[src/rtl/div_param.sv]
// Parametrised restoring divider: one quotient bit per clock, RISC-V M semantics.
// result = {remainder, quotient}; signed mode uses truncating division.
module div_param #(
    parameter int WIDTH = 16
) (
    input  logic               clk,
    input  logic               reset,
    input  logic               init,
    input  logic               signed_mode,
    input  logic [WIDTH-1:0]   op_A,
    input  logic [WIDTH-1:0]   op_B,
    output logic [2*WIDTH-1:0] result,
    output logic               done,
    output logic               busy,
    output logic               div_by_zero
);

    localparam int CW = $clog2(WIDTH) + 1;

    typedef enum logic [1:0] {
        IDLE,
        CALC,
        FIX
    } state_t;

    state_t           state;
    logic             init_q;
    logic [CW-1:0]    cnt;
    logic [WIDTH-1:0] rem;
    logic [WIDTH-1:0] quo;
    logic [WIDTH-1:0] b_mag;
    logic [WIDTH-1:0] a_orig;
    logic             neg_q;
    logic             neg_r;
    logic             dz;

    logic             sa;
    logic             sb;
    logic [WIDTH-1:0] a_mag_c;
    logic [WIDTH-1:0] b_mag_c;
    logic [WIDTH:0]   shifted;
    logic             fits;
    logic [WIDTH-1:0] diff;
    logic [WIDTH-1:0] q_fix;
    logic [WIDTH-1:0] r_fix;

    assign sa      = signed_mode & op_A[WIDTH-1];
    assign sb      = signed_mode & op_B[WIDTH-1];
    assign a_mag_c = sa ? -op_A : op_A;
    assign b_mag_c = sb ? -op_B : op_B;

    // Shifted partial remainder needs one extra bit; the difference never does.
    assign shifted = {rem, quo[WIDTH-1]};
    assign fits    = shifted >= {1'b0, b_mag};
    assign diff    = shifted[WIDTH-1:0] - b_mag;

    assign q_fix = neg_q ? -quo : quo;
    assign r_fix = neg_r ? -rem : rem;

    always_ff @(posedge clk or negedge reset) begin
        if (!reset) begin
            state       <= IDLE;
            init_q      <= 1'b0;
            cnt         <= '0;
            rem         <= '0;
            quo         <= '0;
            b_mag       <= '0;
            a_orig      <= '0;
            neg_q       <= 1'b0;
            neg_r       <= 1'b0;
            dz          <= 1'b0;
            result      <= '0;
            done        <= 1'b0;
            busy        <= 1'b0;
            div_by_zero <= 1'b0;
        end else begin
            init_q <= init;
            done   <= 1'b0;
            case (state)
                IDLE: begin
                    if (init && !init_q) begin
                        quo    <= a_mag_c;
                        b_mag  <= b_mag_c;
                        a_orig <= op_A;
                        neg_q  <= sa ^ sb;
                        neg_r  <= sa;
                        dz     <= (op_B == '0);
                        rem    <= '0;
                        cnt    <= '0;
                        busy   <= 1'b1;
                        state  <= CALC;
                    end
                end
                CALC: begin
                    rem <= fits ? diff : shifted[WIDTH-1:0];
                    quo <= {quo[WIDTH-2:0], fits};
                    cnt <= cnt + 1'b1;
                    if (cnt == CW'(WIDTH - 1)) begin
                        state <= FIX;
                    end
                end
                FIX: begin
                    result      <= dz ? {a_orig, {WIDTH{1'b1}}}
                                      : {r_fix, q_fix};
                    div_by_zero <= dz;
                    done        <= 1'b1;
                    busy        <= 1'b0;
                    state       <= IDLE;
                end
                default: state <= IDLE;
            endcase
        end
    end

endmodule

[config.mk]
export PLATFORM = asap7
export DESIGN_NAME = div_param
export DESIGN_NICKNAME = d
export VERILOG_FILES = /design/src/rtl/div_param.sv
export SDC_FILE = /design/constraint.sdc
export NUM_CORES = 1
export LEC_CHECK = 0
export ABC_AREA = 0
export BUFFER_PORTS_ARGS = -buffer_cell BUFx2_ASAP7_75t_R
export CELL_PAD_IN_SITES_DETAIL_PLACEMENT = 0
export CELL_PAD_IN_SITES_GLOBAL_PLACEMENT = 1
export CORE_MARGIN = 1.2
export CORE_UTILIZATION = 44
export CORNER = TC
export DETAILED_ROUTE_END_ITERATION = 7
export GPL_TIMING_DRIVEN = 0
export MAX_ROUTING_LAYER = M5
export PLACE_DENSITY = 0.79
export SYNTH_ARGS = -nofsm -noshare
export SYNTH_HDL_FRONTEND = slang
export SYNTH_SLANG_ARGS = --single-unit
[constraint.sdc]
# times in ps, capacitances in fF
create_clock -name clk -period 350 [get_ports clk]
set_clock_uncertainty 10 [all_clocks]
set_input_delay 17.5 -clock clk [delete_from_list [all_inputs] [get_ports clk]]
set_output_delay 17.5 -clock clk [all_outputs]
set_load 5 [all_outputs]
Word-level counts from Yosys, hierarchy flattened. Cells that the tools add are included.

Add/subtract/negate cells: 6. Magnitude comparators: 1. Equal/unequal tests: 5. Multiplexer cells: 18. Bitwise gates (word level): 3. Reductions and logical operators: 10.

Operators with widths (count): 16-bit 2-to-1 mux (7); 16-bit negator (4); 16-bit case mux with 2 select lines (2); 32-bit 2-to-1 mux (1); 17-bit by 16-bit >= comparator with 1-bit output (1); 16-bit logical NOT (1); 16-bit subtractor (1); 5-bit case mux with 2 select lines (1); 2-bit AND reduction (4); 5-bit by 1-bit adder with 5-bit output, second input constant (1); 5-bit by 4-bit equality test with 1-bit output, second input constant (1); 5-bit 2-to-1 mux (1); 2-bit 2-to-1 mux (2); 2-bit != test, second input constant (2); 2-bit case mux with 2 select lines (1); 2-bit nonzero test (2); 1-bit bitwise AND (2); 2-bit by 1-bit equality test with 1-bit output, second input constant (1); 2-bit equality test, second input constant (1); 2-bit logical NOT (1); 1-bit 2-to-1 mux (2); 1-bit case mux with 2 select lines (1); 1-bit logical AND (1); 1-bit logical NOT (1); 1-bit bitwise XOR (1).

Bits in registers: 110.

Depth between registers and ports, before layout. Gate-level depths: netlist of the first run.

Word-level depth: 4. Mapped depth: 10. Depth with buffers taken out: 10.

Worst setup path before layout of the first run. OpenSTA, ideal clock, no wires.

Path type: register to register. Start: register rem[9]. End: register rem[14]. Library setup time: 26.8 ps. Arrival: 333.8 ps. Data required time: 313.2 ps. Setup slack: -20.6 ps. Cell stages (with the launch flop): 11. Buffers on the path: 2. Cells stage by stage: DFFASRHQNx1 BUFx2 INVx1 OA211x2 AO21x1 AO21x1 AOI211x1 BUFx2 AO211x2 XNOR2x2 OAI22x1.

Longest elaborated chain between the ends: 3. Elaborated cells on any way between the ends: 4.

Ends and longest elaborated chain: start: declaration (RTL line 29) `logic [WIDTH-1:0] rem;`; start signal: assignment (RTL line 95) `rem <= fits ? diff : shifted[WIDTH-1:0];`; 16-bit subtractor / 17-bit by 16-bit >= comparator with 1-bit output (equally long branches) (RTL line 55, 54); 16-bit 2-to-1 mux (*) (RTL line 95); 16-bit case mux with 2 select lines (*) (RTL line 79) `case (state)`.

Mark *: on every way between the ends. The rest lies on a longest branch, timed or not. A chain may end at the register's enable or synchronous reset.

Final worst setup path of the first run.
Start: register b_mag[0]. End: register rem[10].

Longest elaborated chain between the ends: 3. Elaborated cells on any way between the ends: 4.

Ends and longest elaborated chain: start: declaration (RTL line 31) `logic [WIDTH-1:0] b_mag;`; start signal: assignment (RTL line 83) `b_mag <= b_mag_c;`; 16-bit subtractor / 17-bit by 16-bit >= comparator with 1-bit output (equally long branches) (RTL line 55, 54); 16-bit 2-to-1 mux (*) (RTL line 95); 16-bit case mux with 2 select lines (*) (RTL line 79).

Marks and branches as above.

==> implementation parameters, run 1 <==
Parameter                              Value

Power and ir drop
  Total power ... 2980 uW
  Standby leakage power ... 0.0995 uW
  Pwr dens ... 21,800 nW/um2
  IR Drop Worst-Case VDD ... 6180 uV

Setup path
  Kind of end point of the critical path ... flop
  WP data required ... 406 ps
  CP max stage cell ... DFFASRHQNx1_ASAP7_75t_R
  Highest net fanout along the worst path ... 4
  Cell mode on critical path ... AO32x1_ASAP7_75t_R
  Crit Path Class ... reg -> reg
  Cells along the critical path ... INVx1 > AND2x2 > FAx1 > AO21x1 > AO21x2 > AO32x1 > AO32x1 > XNOR2x2 > OR3x1 > AO32x1
  Slowest cell delay on critical path ... 68 ps
  CP arrival ... 420 ps
  Launching element type of the critical path ... flop

Cells and area
  Total number of nets in the final design ... 1,131
  Fill cells ... 1,356
  Area of the multi-input gates ... 59.9 um2
  Layout overhead on the synthesized area ... 27.1%
  Sequential Area ... 41.7 um2
  Final Cell Area ... 137 um2
  Core Util, Final ... 0.571
  Antenna cells ... 0
  Share of post-route cells with drive strength above 1 ... 0.458

Place
  GPL Wtd Cong ... 0.617
  Post-place instance area ... 122 um2
  IO Port Bufs ... 70
  Detailed placer's ending HPWL ... 1.82 mm

Clock tree
  Clock H-tree levels ... 3
  Buffer levels on the longest clock path ... 2
  Post-CTS clock slew at the launch and capture registers of the worst setup and hold paths ... 34 ps
  CTS tree ... built
  Root buffer cell ... BUFx4_ASAP7_75t_R
  Inserted Clock Buffers ... 9
  Total clock sinks ... 110
  Clk Latency, worst-skew pair ... 70 ps

Yosys
  Largest cells by area after synthesis ... DFFASRHQNx1_ASAP7_75t_R 39%, XNOR2x2_ASAP7_75t_R 11%, AO21x1_ASAP7_75t_R 7.2%, OA21x2_ASAP7_75t_R 4.6%, NAND2x1_ASAP7_75t_R 3.5%
  Synthesized area divided by synthesized cell count ... 0.142 um2
  Unique masters post-synth ... 37
  Primary FF master, synth ... DFFASRHQNx1_ASAP7_75t_R
  #FFs+latches synth ... 110
  Sequential area share after synthesis ... 0.388
  Number of instances in the synthesized netlist ... 758
  Most area-hungry cell type in the Yosys netlist ... DFFASRHQNx1_ASAP7_75t_R
  Synth top area share ... 0.388
  Warnings, synthesis ... 1
  Async S/R FF share, synth ... 1.00
  Cell area after technology mapping ... 108 um2

STA
  Tcrit/Tclk final ... 1.04
  Final-report setup violation count ... 11
  Minimum period implied by the final worst setup slack ... 365 ps
  Fin Hold WS ... -0.432 ps
  Number of pins with negative max-slew slack in the final report ... 0
  Summed negative setup slack over all endpoints ... -72.5 ps
  Timing-limited maximum frequency ... 2740 MHz
  Worst setup slack after layout ... -14.7 ps
  Transition at the pin with the smallest max-transition slack ... 109 ps
  Unrepaired setup endpoints after global routing ... yes
  Final-report hold violation count ... 1
  Worst rel slew slack ... 0.660

Routing
  Residual DRC ... 0
  DR WL M3 ... 1.29 mm
  DRT antenna net count ... 0
  First-pass iteration count of the detailed router ... 4
  Via density per instance ... 6.72
  Routed wire per std cell ... 2.08 um
  Routed M2 length ... 992 um
  Sum of routed wire length over all layers ... 2.52 mm
  Uppermost signal routing layer after detailed routing ... M5
  Initial drt markers ... 196
  DR WL M4 ... 204 um
  Routed via count ... 8,155

Outcome
  Run status ... finished, violations left
  Failing checks ... negative hold slack, negative setup slack

Floorplan
  Floorplan row count ... 57
  Vertical die dimension ... 18.0 um
  Top-level I/O count ... 71
  Initial Utilization ... 0.449
  Horizontal extent of the die ... 18.0 um
  Area enclosed by the die boundary ... 325 um2
  Core area ... 239 um2

Global route
  First-pass GRT wire length ... 3.82 mm
  Total routing usage reported by global routing ... 0.121
  Maximum number of pins on one net before global-route repair ... 45
  Via count of the first global-routing pass ... 7,253
  Leftover overflow at the end of global routing ... 0

Job
  Number of max-cap violations ... 0

Min path
  Path class of the lowest-slack min-delay path ... in -> async
## Yosys cell counts, types with 17 or more instances
library cell             instances
AND2x2_ASAP7_75t_R              33
AND3x1_ASAP7_75t_R              30
AO21x1_ASAP7_75t_R              89
BUFx2_ASAP7_75t_R               43
DFFASRHQNx1_ASAP7_75t_R        110
INVx1_ASAP7_75t_R               84
NAND2x1_ASAP7_75t_R             43
NOR2x1_ASAP7_75t_R              17
OA211x2_ASAP7_75t_R             17
OA21x2_ASAP7_75t_R              48
OAI21x1_ASAP7_75t_R             19
OR3x1_ASAP7_75t_R               27
XNOR2x2_ASAP7_75t_R             76
## per-stage QoR
stage | setup WS (ps) | std cells
after floorplan | -6.15 | 867
after global placement | -32.9 | 1051
after detailed placement | -33.4 | 1053
after CTS | -12.3 | 1188
after global routing | -23.4 | 1213
final | -14.7 | 1213
## final cells by class
class / instances / area share
Timing Repair Buffer: 216 / 0.126
Tap cell: 114 / 0.0243
Buffer: 43 / 0.0280
Inverter: 84 / 0.0279
Tie cell: 110 / 0.0352
Clock inverter: 5 / 0.00672
Sequential cell: 110 / 0.305
Clock buffer: 11 / 0.00853
Multi-Input combinational cell: 520 / 0.438
## worst paths after layout
path | startpoint | slack [ps] | endpoint | depth (start not counted)
max | b_mag[0] | -15 | rem[10] | 10
min | reset | -0.4 | busy | 5
max reg2reg | b_mag[0] | -15 | rem[10] | 10
min reg2reg | result[30] | 45 | result[30] | 1
max in group asynchronous | reset | 277 | a_orig[1] | 5
min in group clk | op_B[0] | 2 | b_mag[0] | 5
## worst max-delay path, delay by kind of cell (launching register included)
family,cells,cell delay [ps]
AO/OA/AOI/OAI,5,159
XOR/XNOR,1,30
adder cells (fa/ha/maj),1,22
buffers and inverters,1,17
flip-flops,1,68
AND/OR/NAND/NOR,2,53
## layer usage
layer | GRT usage | up-vias
M7 | - | -
M6 | - | 0
M5 | 0.0136 | 0
M4 | 0.0173 | 37
M3 | 0.196 | 379
M2 | 0.222 | 4574
M1 | - | 3165
## cells by family after synthesis
group	Yosys count	share of synthesized area
AO/OA/AOI/OAI	255	0.269
XOR/XNOR	88	0.131
adder cells (fa/ha/maj)	2	0.00312
buffers and inverters	127	0.0633
flip-flops	110	0.388
other	1	0.000407
AND/OR/NAND/NOR	175	0.146
## what timing repair did
item                       4_1_cts  5_1_grt
pin swaps                        4       15
hold endpoints to repair        90        5
setup endpoints to repair       23       22
setup buffers                   29       19
hold buffers                    89        5
gates resized for setup         23       11
gates cloned                     1        1
## registers in the layout (all words and copies together) (netlist names)
signal       cells
state            2
neg_r            1
quo             16
done             1
dz               1
result          32
div_by_zero      1
b_mag           16
neg_q            1
a_orig          16
rem             16
busy             1
init_q           1
cnt              5
## report_power, final
part | leakage, uW | internal [uW] | switching, uW | total (uW)
Combinational | 0.0791 | 1110 | 915 | 2030
Sequential | 0.0184 | 600 | 148 | 748
Clock | 0.00198 | 68.0 | 133 | 201
Total | 0.0995 | 1780 | 1200 | 2980
## layout by cell type (no fill, tap or decap), drive strengths merged, types with 2 or more instances in the layout
| cell | instances |
|---|---|
| AND3 | 30 |
| OA21 | 48 |
| AO222 | 2 |
| OR3 | 27 |
| AOI22 | 16 |
| OR2 | 11 |
| OA211 | 17 |
| AO221 | 3 |
| AOI21 | 14 |
| AO21 | 89 |
| OA222 | 7 |
| AND4 | 4 |
| AND2 | 33 |
| AO211 | 3 |
| OAI22 | 15 |
| OR4 | 5 |
| OAI21 | 19 |
| NAND2 | 43 |
| XOR2 | 11 |
| INV | 87 |
| DFFASRHQN | 110 |
| AO22 | 8 |
| XNOR2 | 77 |
| TIEHI | 110 |
| NOR2 | 17 |
| CKINVDC | 2 |
| AND5 | 2 |
| AOI211 | 4 |
| BUF | 270 |
| AO32 | 8 |
(Power assumes the default switching activity.)
==> run 2: changes to the inputs <==
- HOLD_SLACK_MARGIN: unset -> 3.0
==> run 2 against run 1 <==
  * The run ends with negative setup slack unresolved
  * Global-route usage grew 0.10 points
  * Sequential share of layout area decreased by 0.097 points
  * Critical path depth unchanged
  * Final area up 0.32%
  * Register-to-register slack barely moved
  * Hold slack better by 5.7 ps
  * Count of clock-buffer cells in the layout unchanged
  * Highest routed layer unchanged
  * Non-clock buffer count rose by 6
==> implementation parameters, run 2 (synthesis gave the netlist of run 1 again) <==
Parameter                              Value

Setup path
  Launching element type of the critical path ... flop
  CP arrival ... 420 ps
  WP data required ... 404 ps
  Reg-to-Reg End ... rem[10]
  Crit path to ... rem[10]
  Crit. Startpoint ... b_mag[0]
  Cells along the critical path ... INVx1 > AND2x2 > FAx1 > AO21x1 > AO21x2 > AO32x1 > AO32x1 > XNOR2x2 > OR3x1 > AO32x1
  Slowest cell delay on critical path ... 68 ps
  Kind of end point of the critical path ... flop
  Cell mode on critical path ... AO32x1_ASAP7_75t_R
  Depth of the worst register-to-register path ... 10
  Worst flop-to-flop path startpoint ... b_mag[0]
  Crit Path Class ... reg -> reg
  Highest net fanout along the worst path ... 4
  CP max stage cell ... DFFASRHQNx1_ASAP7_75t_R
  Reg2reg setup slack ... -15 ps

Clock tree
  Inserted Clock Buffers ... 9
  CTS tree ... built
  Post-CTS clock slew at the launch and capture registers of the worst setup and hold paths ... 35 ps
  Total clock sinks ... 110
  Clock H-tree levels ... 3
  Clk Latency, worst-skew pair ... 70 ps
  Buffer levels on the longest clock path ... 2
  Root buffer cell ... BUFx4_ASAP7_75t_R

Global route
  Total routing usage reported by global routing ... 0.122
  Via count of the first global-routing pass ... 7,340
  Maximum number of pins on one net before global-route repair ... 45
  First-pass GRT wire length ... 3.85 mm
  Leftover overflow at the end of global routing ... 0

Place
  Detailed placer's ending HPWL ... 1.82 mm
  Setup slack at placement ... -33.4 ps
  IO Port Bufs ... 70
  GPL Wtd Cong ... 0.617
  Post-place instance area ... 122 um2

Cells and area
  Max reg flops ... 32
  Most flops, register ... result
  Most common cell after layout, fill and taps aside ... BUFx2_ASAP7_75t_R
  Layout overhead on the synthesized area ... 27.5%
  Antenna cells ... 0
  Final Cell Area ... 137 um2
  Share of post-route cells with drive strength above 1 ... 0.461
  Commonest non-fill, non-tap cells in the layout ... 202 x BUFx2_ASAP7_75t_R, 110 x DFFASRHQNx1_ASAP7_75t_R, 110 x TIEHIx1_ASAP7_75t_R, 85 x AO21x1_ASAP7_75t_R, 76 x XNOR2x2_ASAP7_75t_R
  Total number of nets in the final design ... 1,137

Routing
  First-pass iteration count of the detailed router ... 4
  DRT antenna net count ... 0
  DR WL M3 ... 1.30 mm
  Routed M2 length ... 995 um
  Routed via count ... 8,170
  Routed wire per std cell ... 2.08 um
  Residual DRC ... 0
  DR WL M4 ... 201 um
  Via density per instance ... 6.70
  Sum of routed wire length over all layers ... 2.53 mm
  Initial drt markers ... 270

STA
  Fin Hold WS ... 5.24 ps
  Summed negative setup slack over all endpoints ... -76.6 ps
  Worst rel slew slack ... 0.663
  Timing-limited maximum frequency ... 2740 MHz
  Final-report hold violation count ... 0
  Transition at the pin with the smallest max-transition slack ... 108 ps
  Number of pins with negative max-slew slack in the final report ... 0
  Minimum period implied by the final worst setup slack ... 365 ps
  Final-report setup violation count ... 12
  Worst setup slack after layout ... -15.1 ps
  Unrepaired setup endpoints after global routing ... yes
  Tcrit/Tclk final ... 1.04

Power and ir drop
  Standby leakage power ... 0.0999 uW
  Pwr dens ... 21,700 nW/um2
  IR Drop Worst-Case VDD ... 6190 uV

Floorplan
  Floorplan row count ... 57
  Top-level I/O count ... 71
  Core area ... 239 um2
  Vertical die dimension ... 18.0 um
  Initial Utilization ... 0.449
  Horizontal extent of the die ... 18.0 um
  Area enclosed by the die boundary ... 325 um2

Outcome
  Failing checks ... negative setup slack
  Run status ... finished, violations left

Job
  Number of max-cap violations ... 0

Min path
  Path class of the lowest-slack min-delay path ... in -> reg
-- run 2: cell type report --
type                       count  area, um2
timing repair buffer         222       17.7
clock inverter                 5      0.919
tie                          110       4.81
buffer                        43       3.83
clock buffer                  11       1.17
sequential                   110       41.7
inverter                      84       3.82
tap                          114       3.32
fill                        1361        102
multi-input combinational    520       59.9
-- run 2: through the flow --
step	util	power, uW	std cells
after floorplan	-	2310	867
after global placement	0.506	2530	1051
after detailed placement	0.510	2540	1053
after CTS	0.562	2890	1197
after global routing	0.573	3090	1219
final	0.573	2980	1219
-- run 2: worst min-delay path by stage --
stage | start | to | slack, ps | cells past startpoint
after floorplan | reset | a_orig[0] | -14 | 0
after global placement | init | init_q | 14 | 1
after detailed placement | init | init_q | 15 | 1
after CTS | op_A[7] | a_orig[7] | 3 | 4
after global routing | op_B[3] | b_mag[3] | 4 | 6
final | op_B[3] | b_mag[3] | 5 | 6
-- run 2: what timing repair did --
action / 4_1_cts / 5_1_grt
setup buffers: 29 / 19
setup endpoints to repair: 23 / 22
resized for setup: 23 / 11
hold buffers: 98 / 2
pin swaps: 4 / 15
endpoints found under the hold margin: 128 / 2
cloned: 1 / 1
-- run 2: metal layers --
layer	part of all wire	global-route usage	up-vias
M4	0.079	0.0163	40
M6	0	-	0
M5	0.013	0.0137	0
M3	0.51	0.199	366
M7	0	-	-
M2	0.39	0.223	4586
M1	-	-	3178
-- run 2: where the power goes --
| part | total (uW) | internal [uW] | switching (uW) |
|---|---|---|---|
| clock | 201 | 68.0 | 133 |
| sequential | 749 | 600 | 149 |
| combinational | 2030 | 1120 | 916 |
| total | 2980 | 1780 | 1200 |
-- run 2: worst max-delay path, delay by kind of cell (launching register included) --
kind | cells | cell delay [ps]
AO/OA/AOI/OAI | 5 | 158
XOR/XNOR | 1 | 30
adder cells (fa/ha/maj) | 1 | 22
buffers and inverters | 1 | 17
flip-flops | 1 | 68
AND/OR/NAND/NOR | 2 | 52
